### config.mk
export PLATFORM = asap7
export DESIGN_NAME = fm_stim_gen
export DESIGN_NICKNAME = d
export VERILOG_FILES = /design/src/rtl/fm_pkg.sv /design/src/rtl/fm_dly_cnt.sv /design/src/rtl/fm_stim_gen.sv
export SDC_FILE = /design/constraint.sdc
export NUM_CORES = 1
export LEC_CHECK = 0
export BUFFER_PORTS_ARGS = -buffer_cell BUFx2_ASAP7_75t_R
export CAP_MARGIN = 20
export CORE_ASPECT_RATIO = 0.7
export CORE_MARGIN = 1
export CORE_UTILIZATION = 60
export CORNER = TC
export DETAILED_ROUTE_END_ITERATION = 6
export PLACE_DENSITY = 0.85
export RECOVER_POWER = 50
export SETUP_SLACK_MARGIN = 5.0
export SYNTH_ARGS = -nofsm -noshare
export SYNTH_HDL_FRONTEND = slang
export SYNTH_SLANG_ARGS = --single-unit
### constraint.sdc
# times in ps, capacitances in fF
create_clock -name clk -period 515 [get_ports clk]
set_clock_uncertainty 15 [all_clocks]
set_input_delay 25.75 -clock clk [delete_from_list [all_inputs] [get_ports clk]]
set_output_delay 25.75 -clock clk [all_outputs]
set_load 5 [all_outputs]
### src/rtl/fm_pkg.sv
// Shared types and defaults for the FM protocol stimulus generator.
package fm_pkg;

   localparam int unsigned FM_DLY_W_DEF = 4;

   typedef enum logic [2:0] {
      IDLE   = 3'd0,
      RISE_A = 3'd1,
      WAIT_B = 3'd2,
      WAIT_D = 3'd3,
      GAP    = 3'd4
   } fm_state_t;

endpackage

### src/rtl/fm_dly_cnt.sv
// Loadable saturating down-counter with a registered zero flag.
module fm_dly_cnt #(
   parameter int unsigned CNT_W = 5
) (
   input  logic             clk,
   input  logic             rst,
   input  logic             load_i,
   input  logic [CNT_W-1:0] load_val_i,
   input  logic             dec_i,
   output logic             zero_o
);

   logic [CNT_W-1:0] cnt_q, cnt_d;
   logic             zero_q;

   // Load wins over decrement; the count stops at zero instead of wrapping.
   always_comb begin
      cnt_d = cnt_q;
      if (load_i) begin
         cnt_d = load_val_i;
      end else if (dec_i && (cnt_q != '0)) begin
         cnt_d = cnt_q - CNT_W'(1);
      end
   end

   always_ff @(posedge clk) begin
      if (rst) begin
         cnt_q  <= '0;
         zero_q <= 1'b1;
      end else begin
         cnt_q  <= cnt_d;
         zero_q <= (cnt_d == '0);
      end
   end

   assign zero_o = zero_q;

endmodule

### src/rtl/fm_stim_gen.sv
// Generates one a/b/d/e stimulus sequence per accepted start, with
// programmable a->b and b->d spacing and an optional missing-e fault.
module fm_stim_gen
   import fm_pkg::*;
#(
   parameter int unsigned DLY_W = FM_DLY_W_DEF
) (
   input  logic             clk,
   input  logic             rst,
   input  logic             start,
   input  logic [DLY_W-1:0] dly_b,
   input  logic [DLY_W-1:0] dly_d,
   input  logic             inject_err,
   output logic             a,
   output logic             b,
   output logic             d,
   output logic             e,
   output logic             busy,
   output logic             done
);

   localparam int unsigned CNT_W = DLY_W + 1;

   fm_state_t        state_q, state_d;
   logic [DLY_W-1:0] dly_d_q, dly_d_d;
   logic             err_q, err_d;
   logic             a_q, a_d;
   logic             b_q, b_d;
   logic             d_q, d_d;
   logic             e_q, e_d;
   logic             busy_q, busy_d;
   logic             done_q, done_d;

   logic             cnt_load;
   logic             cnt_dec;
   logic             cnt_zero;
   logic [CNT_W-1:0] cnt_val;
   logic [CNT_W-1:0] b_load_c;

   // The cycle of a itself counts as the first step towards b, so a zero
   // delay behaves like one.
   assign b_load_c = (dly_b == '0) ? '0 : (CNT_W'(dly_b) - CNT_W'(1));

   fm_dly_cnt #(
      .CNT_W (CNT_W)
   ) u_dly_cnt (
      .clk        (clk),
      .rst        (rst),
      .load_i     (cnt_load),
      .load_val_i (cnt_val),
      .dec_i      (cnt_dec),
      .zero_o     (cnt_zero)
   );

   always_comb begin
      state_d  = state_q;
      dly_d_d  = dly_d_q;
      err_d    = err_q;
      a_d      = 1'b0;
      b_d      = 1'b0;
      d_d      = 1'b0;
      e_d      = 1'b0;
      busy_d   = 1'b0;
      done_d   = 1'b0;
      cnt_load = 1'b0;
      cnt_dec  = 1'b0;
      cnt_val  = '0;

      case (state_q)
         IDLE: begin
            if (start) begin
               state_d  = RISE_A;
               dly_d_d  = dly_d;
               err_d    = inject_err;
               a_d      = 1'b1;
               busy_d   = 1'b1;
               cnt_load = 1'b1;
               cnt_val  = b_load_c;
            end
         end

         RISE_A, WAIT_B: begin
            a_d    = 1'b1;
            busy_d = 1'b1;
            if (cnt_zero) begin
               state_d  = WAIT_D;
               b_d      = 1'b1;
               cnt_load = 1'b1;
               cnt_val  = CNT_W'(dly_d_q);
            end else begin
               state_d = WAIT_B;
               cnt_dec = 1'b1;
            end
         end

         // Counter parks at zero for the d cycle; d_q marks that d was issued.
         WAIT_D: begin
            busy_d = 1'b1;
            if (cnt_zero && d_q) begin
               state_d = GAP;
            end else if (cnt_zero) begin
               a_d    = 1'b1;
               d_d    = 1'b1;
               e_d    = ~err_q;
               done_d = 1'b1;
            end else begin
               a_d     = 1'b1;
               cnt_dec = 1'b1;
            end
         end

         GAP: begin
            state_d = IDLE;
         end

         default: begin
            state_d = IDLE;
         end
      endcase
   end

   always_ff @(posedge clk) begin
      if (rst) begin
         state_q <= IDLE;
         dly_d_q <= '0;
         err_q   <= 1'b0;
         a_q     <= 1'b0;
         b_q     <= 1'b0;
         d_q     <= 1'b0;
         e_q     <= 1'b0;
         busy_q  <= 1'b0;
         done_q  <= 1'b0;
      end else begin
         state_q <= state_d;
         dly_d_q <= dly_d_d;
         err_q   <= err_d;
         a_q     <= a_d;
         b_q     <= b_d;
         d_q     <= d_d;
         e_q     <= e_d;
         busy_q  <= busy_d;
         done_q  <= done_d;
      end
   end

   assign a    = a_q;
   assign b    = b_q;
   assign d    = d_q;
   assign e    = e_q;
   assign busy = busy_q;
   assign done = done_q;

endmodule

======== Word-level counts from Yosys, hierarchy flattened ========
Cells that the tools add are included.
word-level totals
  flip-flop bits (word level) ............. 19
  input bits .............................. 12
  output and inout port bits .............. 6
  logic and storage cells ................. 53
operators by class
  add/subtract/negate cells ............... 2
  equality and inequality tests ........... 5
  multiplexer cells ....................... 19
  bitwise logic cells ..................... 4
  reductions and logical operators ........ 13
operator list
  cell                   count
  $mux W5                4
  $pmux W5 S2            1
  $pmux W3 S3            1
  $eq A3 B2 Y1 const B   2
  $mux W1                6
  $mux W3                2
  $pmux W1 S2            3
  $reduce_or A3 Y1       2
  $logic_not A5 Y1       1
  $reduce_bool A5 Y1     1
  $sub A4 B1 Y5 const B  1
  $sub A5 B1 Y5 const B  1
  $logic_not A4 Y1       1
  $mux W4                1
  $ne A2 B2 Y1 const B   2
  $not A1 Y1             4
  $reduce_and A2 Y1      2
  $reduce_or A2 Y1       2
  $reduce_or A4 Y1       1
  $eq A3 B1 Y1 const B   1
  $logic_not A3 Y1       1
  $pmux W1 S3            1
  $logic_and A1 B1 Y1    2

======== Longest topological paths before layout ========
Gate-level depths: netlist of the first run.
  word-level depth ........................ 7
  depth in mapped cells ................... 6
  depth with buffers taken out ............ 5

======== Hierarchy ========
Synthesis of the first run repeated with hierarchy kept, for this count alone.
second synthesis, totals
  cells, all modules ...................... 115
  area total of the unflattened synthesis .. 15.047 um^2
by module, submodules not included
  module       instances  cells an instance  area each (um^2)  sequential area each (um^2)
  fm_stim_gen  1          73                 9.492             3.791
  fm_dly_cnt   1          42                 5.555             1.750

======== Least setup slack after synthesis of the first run ========
Ideal clock, no wire load.
  path kind ............................... flip-flop to flip-flop
  start point ............................. register u_dly_cnt.cnt_q[1]
  end point ............................... register u_dly_cnt.zero_q, in the netlist u_dly_cnt.zero_o
  setup time .............................. 20.1 ps
  data arrival time ....................... 214.1 ps
  data required time ...................... 479.9 ps
  setup slack ............................. 265.8 ps
  stages on the path, launching flop included .. 6
  path buffers ............................ 0
  clock period less this slack ............ 249.2 ps
  cells stage by stage .................... DFFHQNx1 AND5x1 OR4x1 AO21x1 AND4x1 AO31x2
between the ends
  cells in the longest elaborated chain, start to end .. 5
  elaborated cells between the ends (all ways) .. 6
  classes of those cells .................. 1 x add/sub; 2 x mux; 3 x reduce/logical
ends and longest elaborated chain
  item                                                   line              RTL
  from (decl)                                            fm_dly_cnt.sv:13  logic [CNT_W-1:0] cnt_q, cnt_d;
  from (signal assigned)                                 fm_dly_cnt.sv:31  cnt_q <= cnt_d;
  branches (longest 2 deep; another with $sub A5 B1 Y5)  --
  $mux W5 *                                              fm_dly_cnt.sv:21  end else if (dec_i && (cnt_q != '0)) begin
  $mux W5 *                                              fm_dly_cnt.sv:19  if (load_i) begin
  $logic_not A5 Y1 *                                     fm_dly_cnt.sv:32  zero_q <= (cnt_d == '0);
  to (signal assigned)                                   fm_dly_cnt.sv:32
  to (decl)                                              fm_dly_cnt.sv:14  logic zero_q;
Every way passes the cells marked *.
A chain may end at the register's enable or synchronous reset.

======== Worst setup path after layout of the first run ========
  start point ............................. register state_q[0]
  end point ............................... register u_dly_cnt.zero_q, in the netlist u_dly_cnt.zero_o
between the ends
  cells in the longest elaborated chain, start to end .. 7
  elaborated cells between the ends (all ways) .. 12
  classes of those cells .................. 3 x eq/ne; 5 x mux; 4 x reduce/logical
ends and longest elaborated chain
  item                                          line                RTL
  from (decl)                                   fm_stim_gen.sv:24   fm_state_t state_q, state_d;
  from (signal assigned)                        fm_stim_gen.sv:134  state_q <= state_d;
  $eq A3 B1 Y1 or $eq A3 B2 Y1 (tied branches)  fm_stim_gen.sv:69   case (state_q)
  $reduce_or A2 Y1                              fm_stim_gen.sv:69
  $pmux W1 S2                                   fm_stim_gen.sv:69
  $logic_and A1 B1 Y1                           fm_dly_cnt.sv:21
  $mux W5                                       fm_dly_cnt.sv:21
  $mux W5 *                                     fm_dly_cnt.sv:19
  $logic_not A5 Y1 *                            fm_dly_cnt.sv:32
Mark *: on every way between the ends. The rest lies on a longest branch, timed or not.

==> reports/qor.csv, run 1 <==
stage,metric,value,unit
run_status,status,finished clean,
power_and_ir_drop,p_clk_share,16.5,%
yosys,syn_area_per_cell,0.133,um^2
clocking,post-cts-setup-buffer-count,0,
power_and_ir_drop,p_int,0.0000832,W
clocking,ctsHtreeMaxLevel,1,
final_layout,layout_commonest_cell,BUFx2,
detailed_routing,drc,0,
timing,relSlewSlack,70.8,%
setup_path,cp.arrival,315,ps
timing,setup_viol,0,
clocking,cts_tree,built,
grt,grt_max_degree,12,
setup_path,cp_max_fo,11,
floorplanning,core,22.0,um^2
min_path,min_from,dly_b[3],
power_and_ir_drop,irDropWorstVdd,3230,uV
detailed_routing,drt_iter0_drc,14,
power_and_ir_drop,power.switching,0.0000450,W
setup_path,cp_cell_sequence,AND2x4 > NAND2x1 > OA22x2 > OA211x2 > AO31x2,
power_and_ir_drop,power_per_cell_area,7530,nW/um^2
clocking,cts_resized,0,
setup_path,cp_top_family,compound AO/OA/AOI/OAI gates,
setup_path,critPathSlowestCell,DFFHQNx1,
yosys,synth_seq_area_share,37.9,%
clocking,clockBufferDepth,2,
yosys,netlist_area,14.6,um^2
grt,grtUsageTotal,7.47,%
flow_run,maxCapViolations,0,
timing,grt_setup_unrepaired,no,
place,placed_cell_area,16.1,um^2
setup_path,critPathCaptureType,register,
grt,globalRouteOverflowTotal,0,
timing,tightestPinTransition,93.3,ps
yosys,synth.largest_area_cell,DFFHQNx1,
setup_path,rr_worst_depth,5,
detailed_routing,ant_nets,0,
setup_path,critical_path.max_stage_delay,88,ps
floorplanning,dieArea,48.4,um^2
clocking,cts_hold_buffers,9,
power_and_ir_drop,swShare,35.1,%
yosys,postSynthCellCount,110,
final_layout,final_cells,162,
final_layout,multiInputGateArea,7.90,um^2
floorplanning,die_height,6.13,um
min_path,hold_path.class,input port to register,
floorplanning,rows,14,
final_layout,fillCellCount,113,
final_layout,syn_to_final_growth,16.5,%
min_path,min_to,u_dly_cnt.cnt_q[3],
setup_path,required,535,ps
floorplanning,initial_core_util,66.3,%
timing,fin_tns_setup,0,ps
yosys,ys_top_cells_by_area,"DFFHQNx1 38%, OA211x2 6.4%, NAND2x1 6.0%",
grt,grt_pass1_vias,1075,
setup_path,r2r-start,state_q[0],
place,portBuffers,17,
yosys,netlist.area_leader.share,37.9,%
final_layout,antennaDiodeCount,0,
detailed_routing,via_per_inst,6.96,
place,place_inst,149,
power_and_ir_drop,power_leakage,13.5,nW
setup_path,setup.worst_path.class,register to register,
final_layout,fin_area,17.0,um^2
detailed_routing,vias,1127,
clocking,path_clk_slew,33,ps
yosys,synth_warnings,1,
timing,fmax,3400,MHz
timing,hold_violations,0,
yosys,synth_seq_cells,19,
timing,layout_min_cycle_time,294,ps
yosys,syn_nets,122,
floorplanning,dieWidth,7.90,um
setup_path,start_kind,register,
clocking,numCtsBuffers,3,
final_layout,drive_above_1_share,42.5,%
clocking,cts_root_buf,BUFx2,
power_and_ir_drop,pwr-share-seq,46.8,%
place,hpwlAfterDp,208,um
power_and_ir_drop,power_frac_comb,36.7,%
detailed_routing,finalWirelength,277,um
setup_path,r2r-end,u_dly_cnt.zero_o,
setup_path,cp.buffers_inverters,0,
final_layout,layout_common_cells,"30 x BUFx2, 19 x DFFHQNx1, 13 x INVx1",
final_layout,register_area,5.54,um^2
timing,slew_viol_final,0,
clocking,numClockSinks,19,
final_layout,fin_util,77.2,%
detailed_routing,dr.pass1.iters,2,
detailed_routing,avgRoutedWirePerCell,1.71,um
final_layout,final_nets,147,
yosys,ys_types,28,
timing,period_share,57.1,%
grt,grt_pass1_wl,444,um
clocking,clock_latency,46,ps
floorplanning,ios,18,
setup_path,r2r_setup_slack,221,ps
min_path,min_path_cells,4,
place,gp_congestion,0.509,
## metal layers
metal	share of wire, %	track usage, %	wire (um)	vias up
M7	0	0	0	-
M6	0	0	0	0
M5	2.9	1.52	8	0
M4	16	3.56	43	11
M3	48	16.1	133	98
M2	33	15.1	92	590
M1	-	-	-	428
## Yosys cell counts
| library cell | number |
|---|---|
| XOR2x2 | 1 |
| AO32x1 | 1 |
| NOR2x1 | 3 |
| XNOR2x1 | 1 |
| AND5x1 | 1 |
| NAND3x1 | 1 |
| NAND2x1 | 10 |
| OA211x2 | 8 |
| INVx1 | 13 |
| AOI21x1 | 3 |
| BUFx6f | 2 |
| OR5x1 | 2 |
| AND3x1 | 1 |
| OAI21x1 | 2 |
| AO31x2 | 3 |
| OA22x2 | 3 |
| AO21x1 | 8 |
| AND2x4 | 1 |
| BUFx3 | 1 |
| OR4x1 | 3 |
| OR2x2 | 2 |
| XOR2x1 | 1 |
| DFFHQNx1 | 19 |
| AND2x2 | 8 |
| AND4x1 | 4 |
| OR3x1 | 4 |
| BUFx2 | 3 |
| OA21x2 | 1 |
## final cells by class
cell class                      count  area share [%]
Clock buffer                        4            1.71
Sequential cell                    19            32.6
Inverter                           13            3.34
Multi-Input combinational cell     72            46.4
Tap cell                           28            4.80
Timing Repair Buffer               26            11.1
## worst max-delay path by stage
stage | startpoint | end | slack (ps) | cells after the start
final | state_q[0] | u_dly_cnt.zero_o | 221 | 5
after floorplan | u_dly_cnt.cnt_q[1] | u_dly_cnt.zero_o | 266 | 5
after global placement | state_q[0] | u_dly_cnt.zero_o | 230 | 5
after CTS | state_q[0] | u_dly_cnt.zero_o | 223 | 5
after detailed placement | state_q[0] | u_dly_cnt.zero_o | 224 | 5
after global routing | state_q[0] | u_dly_cnt.zero_o | 214 | 5
## worst register-to-register path: stages (launching register included)
cell and delay (ps):
DFFHQNx1 88, AND2x4 42, NAND2x1 48, OA22x2 40, OA211x2 29, AO31x2 22
## sequential cells by signal, summed over array words and instances (netlist names)
| signal | count |
|---|---|
| err_q | 1 |
| e | 1 |
| a | 1 |
| state_q | 3 |
| u_dly_cnt.cnt_q | 5 |
| b | 1 |
| done | 1 |
| busy | 1 |
| u_dly_cnt.zero_o | 1 |
| dly_d_q | 4 |
## power groups by stage
| stage | logic (W) | registers, W | clock network (W) |
|---|---|---|---|
| 2_1_floorplan | 0.0000436 | 0.0000582 | 0 |
| 3_3_place_gp | 0.0000442 | 0.0000614 | 0 |
| 3_5_place_dp | 0.0000450 | 0.0000618 | 0 |
| 4_1_cts | 0.0000465 | 0.0000598 | 0.0000213 |
| 5_1_grt | 0.0000484 | 0.0000603 | 0.0000224 |
| 6_report | 0.0000470 | 0.0000600 | 0.0000212 |
## per-stage QoR
step	power [W]	hold slack [ps]	setup WS, ps
floorplan	0.000102	27.0	266
detailed placement	0.000107	38.6	224
finish	0.000128	5.21	221
global placement	0.000106	38.2	230
global route	0.000131	5.30	214
CTS	0.000128	4.70	223
## kinds of logic after synthesis
logic type / count (synthesis) / share of synthesized area (%)
buffers and inverters: 19 / 7.98
AOI/OAI and AO/OA: 29 / 24.5
xor gates and xnor gates: 3 / 3.49
and+or+nand+nor: 40 / 26.1
DFF: 19 / 37.9
(Power assumes the default switching activity.)
==> inputs of run 2 (changes only) <==
- CORE_UTILIZATION: 60 -> 55
- PLACE_DENSITY: 0.85 -> 0.79
- clock period: 515 -> 290 ps (I/O delays scaled with it)
==> reports/qor.csv, run 2 (synthesis gave the netlist of run 1 again) <==
stage,metric,value,unit,change
run_status,status,finished clean,,unchanged
final_layout,reg_top3,"u_dly_cnt.cnt_q x5, dly_d_q x4, state_q x3",,unchanged
power_and_ir_drop,power_per_cell_area,13400,nW/um^2,was 7530 nW/um^2
power_and_ir_drop,power_frac_comb,36.4,%,was 36.7%
clocking,path_clk_slew,34,ps,was 33 ps
final_layout,multiInputGateArea,7.84,um^2,was 7.90 um^2
grt,grt_pass1_wl,436,um,was 444 um
detailed_routing,drt_iter0_drc,23,,was 14
timing,slew_viol_final,0,,unchanged
setup_path,critPathSlowestCell,DFFHQNx2,,was DFFHQNx1
setup_path,cp.arrival,305,ps,was 315 ps
timing,layout_min_cycle_time,275,ps,was 294 ps
detailed_routing,drc,0,,unchanged
power_and_ir_drop,p_clk_share,20.4,%,was 16.5%
floorplanning,rows,15,,was 14
setup_path,r2r_setup_slack,15,ps,was 221 ps
detailed_routing,ant_nets,0,,unchanged
place,place_ws,19.5,ps,was 224 ps
setup_path,critPathCaptureType,register,,unchanged
final_layout,layout_commonest_cell,BUFx2,,unchanged
clocking,clockBufferDepth,2,,unchanged
final_layout,largest_register_ffs,5,,unchanged
floorplanning,dieWidth,8.16,um,was 7.90 um
timing,tightestPinTransition,66.5,ps,was 93.3 ps
timing,period_share,94.9,%,was 57.1%
detailed_routing,via_per_inst,6.06,,was 6.96
power_and_ir_drop,power.switching,0.0000794,W,was 0.0000450 W
final_layout,layout_common_cells,"37 x BUFx2, 18 x DFFHQNx1, 13 x INVx1",,"was 30 x BUFx2, 19 x DFFHQNx1, 13 x INVx1"
floorplanning,dieArea,51.5,um^2,was 48.4 um^2
setup_path,setup.worst_path.class,register to register,,unchanged
power_and_ir_drop,irDropWorstVdd,3460,uV,was 3230 uV
detailed_routing,vias,1060,,was 1127
final_layout,antennaDiodeCount,0,,unchanged
timing,fmax,3640,MHz,was 3400 MHz
power_and_ir_drop,swShare,32.9,%,was 35.1%
clocking,numClockSinks,19,,unchanged
grt,grt_pass1_vias,1037,,was 1075
setup_path,required,320,ps,was 535 ps
setup_path,r2r-end,u_dly_cnt.zero_o,,unchanged
power_and_ir_drop,power_leakage,14.7,nW,was 13.5 nW
detailed_routing,avgRoutedWirePerCell,1.45,um,was 1.71 um
place,portBuffers,17,,unchanged
setup_path,cp_max_fo,6,,was 11
final_layout,fin_util,72.9,%,was 77.2%
setup_path,critical_path.max_stage_delay,83,ps,was 88 ps
setup_path,start_kind,register,,unchanged
clocking,numCtsBuffers,3,,unchanged
floorplanning,die_height,6.31,um,was 6.13 um
clocking,post-cts-setup-buffer-count,0,,unchanged
power_and_ir_drop,pwr-share-seq,43.2,%,was 46.8%
final_layout,register_area,5.55,um^2,was 5.54 um^2
grt,grtUsageTotal,6.45,%,was 7.47%
final_layout,top_register,u_dly_cnt.cnt_q,,unchanged
setup_path,crit_end,u_dly_cnt.zero_o,,unchanged
timing,hold_violations,0,,unchanged
clocking,clock_latency,46,ps,about the same
timing,relSlewSlack,79.2,%,was 70.8%
min_path,hold_path.class,input port to register,,unchanged
place,gp_congestion,0.478,,was 0.509
floorplanning,ios,18,,unchanged
final_layout,syn_to_final_growth,23.3,%,was 16.5%
final_layout,fillCellCount,119,,was 113
min_path,min_from,rst,,was dly_b[3]
flow_run,maxCapViolations,0,,unchanged
final_layout,drive_above_1_share,47.6,%,was 42.5%
timing,grt_setup_unrepaired,no,,unchanged
timing,fin_ws,14.9,ps,was 221 ps
final_layout,final_nets,158,,was 147
timing,setup_viol,0,,unchanged
floorplanning,initial_core_util,59.1,%,was 66.3%
setup_path,crit_start,state_q[1],,was state_q[0]
grt,grt_max_degree,12,,unchanged
detailed_routing,dr.pass1.iters,4,,was 2
floorplanning,core,24.7,um^2,was 22.0 um^2
grt,globalRouteOverflowTotal,0,,unchanged
clocking,cts_tree,built,,unchanged
setup_path,cp_cell_sequence,AND2x2 > AO32x1 > AO21x1 > OA211x2 > AO31x2,,was AND2x4 > NAND2x1 > OA22x2 > OA211x2 > AO31x2
clocking,cts_root_buf,BUFx2,,unchanged
setup_path,r2r-start,state_q[1],,was state_q[0]
power_and_ir_drop,p_int,0.000162,W,was 0.0000832 W
detailed_routing,finalWirelength,253,um,was 277 um
clocking,ctsHtreeMaxLevel,1,,unchanged
setup_path,rr_worst_depth,5,,unchanged
place,hpwlAfterDp,189,um,was 208 um
timing,fin_tns_setup,0,ps,unchanged
[run 2: cell count changes in the layout (fill, tap and decap cells not counted), sizes merged]
cell	previous run	this run
BUF	30	41
[run 2: worst min-delay path by stage]
stage	end	slack, ps	cells past startpoint
4_1_cts	u_dly_cnt.cnt_q[1]	2	4
3_3_place_gp	u_dly_cnt.cnt_q[0]	27	2
6_report	u_dly_cnt.cnt_q[1]	3	4
3_5_place_dp	u_dly_cnt.cnt_q[0]	27	2
2_1_floorplan	u_dly_cnt.cnt_q[0]	16	2
5_1_grt	u_dly_cnt.cnt_q[1]	3	4
[run 2: power groups by stage]
stage | combinational, W | sequential (W) | clock [W]
global route | 0.0000921 | 0.000105 | 0.0000516
finish | 0.0000879 | 0.000104 | 0.0000493
detailed placement | 0.0000839 | 0.000108 | 0
global placement | 0.0000831 | 0.000108 | 0
CTS | 0.0000883 | 0.000104 | 0.0000499
floorplan | 0.0000774 | 0.000103 | 0
[run 2: worst max-delay path: cells and delay by family, from the launching register on]
kind | cells | cell delay, ps
simple gates | 1 | 37
compound gates | 4 | 138
flops | 1 | 83
[run 2: area by class of cell]
| class | instances | share of cell area (%) |
|---|---|---|
| well taps | 30 | 4.86 |
| repair buffers | 37 | 15.2 |
| clock buffers | 4 | 2.35 |
| multi-input cells | 72 | 43.6 |
| flip-flops and latches | 19 | 30.9 |
| inverters | 13 | 3.16 |
[run 2: what timing repair did]
item | in CTS | in global routing
hold endpoints to repair | 14 | 0
setup endpoints to repair | 0 | 1
hold buffers | 16 | 0
resized for setup | 0 | 1
[run 2: through the flow]
step	instances	hold WS, ps	power [W]	instance area (um^2)
finish	175	3.14	0.000242	18.0
global route	175	2.85	0.000249	18.0
CTS	175	1.79	0.000243	18.1
detailed placement	155	27.1	0.000192	16.5
global placement	155	27.0	0.000191	16.5
floorplan	110	15.7	0.000181	14.6
[run 2: layer usage]
layer / track usage (%) / vias up / routed length, um
M6: 0 / 0 / 0
M4: 3.04 / 7 / 30
M5: 1.51 / 0 / 5
M7: 0 / - / 0
M1: - / 452 / -
M3: 12.5 / 72 / 116
M2: 14.6 / 529 / 99
==> inputs of run 3 (changes only) <==
- clock period: 290 -> 280 ps (I/O delays scaled with it)
==> reports/qor.csv, run 3 (synthesis gave the netlist of run 1 again) <==
stage,metric,value,unit,change
run_status,status,finished clean,,unchanged
detailed_routing,wl_m2,101,um,was 99 um
detailed_routing,finalWirelength,262,um,was 253 um
setup_path,cp.arrival,303,ps,was 305 ps
clocking,numClockSinks,19,,unchanged
final_layout,antennaDiodeCount,0,,unchanged
setup_path,cp_max_fo,6,,unchanged
floorplanning,core,24.7,um^2,unchanged
timing,grt_setup_unrepaired,no,,unchanged
timing,hold_violations,0,,unchanged
timing,setup_viol,0,,unchanged
detailed_routing,drc,0,,unchanged
timing,tightestPinTransition,69.8,ps,was 66.5 ps
power_and_ir_drop,power_per_cell_area,13400,nW/um^2,about the same
floorplanning,dieArea,51.5,um^2,unchanged
setup_path,critPathCaptureType,register,,unchanged
detailed_routing,avgRoutedWirePerCell,1.49,um,was 1.45 um
floorplanning,die_height,6.31,um,unchanged
detailed_routing,m3WireLength,122,um,was 116 um
grt,grtUsageTotal,6.46,%,was 6.45%
power_and_ir_drop,power_leakage,14.8,nW,was 14.7 nW
place,portBuffers,17,,unchanged
timing,slew_viol_final,0,,unchanged
final_layout,register_area,5.55,um^2,unchanged
clocking,cts_root_buf,BUFx2,,unchanged
timing,relSlewSlack,78.2,%,was 79.2%
final_layout,layout_common_cells,"37 x BUFx2, 18 x DFFHQNx1, 13 x INVx1",,unchanged
detailed_routing,vias,1064,,was 1060
final_layout,layout_commonest_cell,BUFx2,,unchanged
final_layout,fillCellCount,109,,was 119
grt,grt_pass1_wl,418,um,was 436 um
final_layout,final_nets,159,,was 158
floorplanning,dieWidth,8.16,um,unchanged
grt,grt_max_degree,11,,was 12
floorplanning,ios,18,,unchanged
timing,fmax,3680,MHz,was 3640 MHz
detailed_routing,m4_length,30,um,unchanged
min_path,min_path_cells,4,,unchanged
final_layout,top_register,u_dly_cnt.cnt_q,,unchanged
timing,fin_tns_setup,0,ps,unchanged
setup_path,required,311,ps,was 320 ps
setup_path,start_kind,register,,unchanged
detailed_routing,dr.pass1.iters,3,,was 4
place,hpwlAfterDp,194,um,was 189 um
power_and_ir_drop,irDropWorstVdd,2750,uV,was 3460 uV
final_layout,reg_top3,"u_dly_cnt.cnt_q x5, dly_d_q x4, state_q x3",,unchanged
clocking,path_clk_slew,32,ps,was 34 ps
floorplanning,initial_core_util,59.1,%,unchanged
final_layout,fin_area,18.0,um^2,about the same
final_layout,drive_above_1_share,47.9,%,was 47.6%
clocking,post-cts-setup-buffer-count,0,,unchanged
setup_path,r2r_setup_slack,8,ps,was 15 ps
clocking,cts_tree,built,,unchanged
place,placed_cell_area,16.7,um^2,was 16.5 um^2
detailed_routing,via_per_inst,6.05,,was 6.06
final_layout,multiInputGateArea,7.90,um^2,was 7.84 um^2
clocking,ctsHtreeMaxLevel,1,,unchanged
setup_path,setup.worst_path.class,register to register,,unchanged
timing,period_share,97.0,%,was 94.9%
grt,grt_pass1_vias,1022,,was 1037
detailed_routing,ant_nets,0,,unchanged
floorplanning,rows,15,,unchanged
detailed_routing,top_layer_used,M5,,unchanged
detailed_routing,drt_iter0_drc,24,,was 23
clocking,clockBufferDepth,2,,unchanged
min_path,hold_path.class,input port to register,,unchanged
clocking,numCtsBuffers,3,,unchanged
final_layout,syn_to_final_growth,23.5,%,was 23.3%
grt,globalRouteOverflowTotal,0,,unchanged
flow_run,maxCapViolations,0,,unchanged
clocking,clock_latency,46,ps,about the same
place,gp_congestion,0.467,,was 0.478
final_layout,largest_register_ffs,5,,unchanged
setup_path,rr_worst_depth,5,,unchanged
timing,layout_min_cycle_time,272,ps,was 275 ps
run 3: cell types whose count changed in the layout (fill, tap and decap cells not counted), sizes merged:
cell | previous run | this run
BUF | 41 | 42
run 3: repair_timing:
item / CTS / global route
hold endpoints to repair: 14 / 0
endpoints found under the setup margin: 0 / 1
hold buffers: 15 / 0
resized for setup: 0 / 3
run 3: critical path, cell delays in order, from the launching register on:
cell,delay [ps]
DFFHQNx1,82
XOR2x1,37
AO32x1,45
AO21x1,32
OA211x2,42
AO31x2,19
run 3: metal layers:
| metal | vias up | global-route usage [%] |
|---|---|---|
| M1 | 453 | - |
| M7 | - | 0 |
| M6 | 0 | 0 |
| M2 | 548 | 13.9 |
| M3 | 52 | 12.2 |
| M5 | 0 | 2.09 |
| M4 | 11 | 3.61 |
run 3: stage by stage:
step | hold WS [ps] | power, W | util (%) | cells | setup WS, ps
detailed placement | 26.1 | 0.000202 | 67.4 | 157 | 11.4
floorplan | 15.2 | 0.000187 | - | 110 | 30.8
global route | 0.414 | 0.000249 | 73.0 | 176 | 4.91
CTS | 0.111 | 0.000241 | 73.0 | 176 | 10.4
global placement | 26.3 | 0.000201 | 67.4 | 157 | 14.0
finish | 0.990 | 0.000242 | 73.0 | 176 | 8.32
run 3: power by group:
group | total (W) | internal (W) | leakage [nW] | switching, W
Clock | 0.0000388 | 0.0000146 | 0.273 | 0.0000242
Sequential | 0.000108 | 0.0000960 | 4.32 | 0.0000119
Combinational | 0.0000953 | 0.0000491 | 10.2 | 0.0000462
run 3: layout make-up:
cell class	instances	share of cell area, %
clock buffer	4	1.62
inverter	13	3.15
multi-input combinational	72	43.8
sequential	19	30.8
tap	30	4.85
timing repair buffer	38	15.8
run 3: worst paths after layout:
kind / from / end
setup reg to reg: state_q[1] / u_dly_cnt.zero_o
hold / removal: dly_b[0] / u_dly_cnt.cnt_q[0]
hold reg to reg: err_q / e
setup / recovery: state_q[1] / u_dly_cnt.zero_o
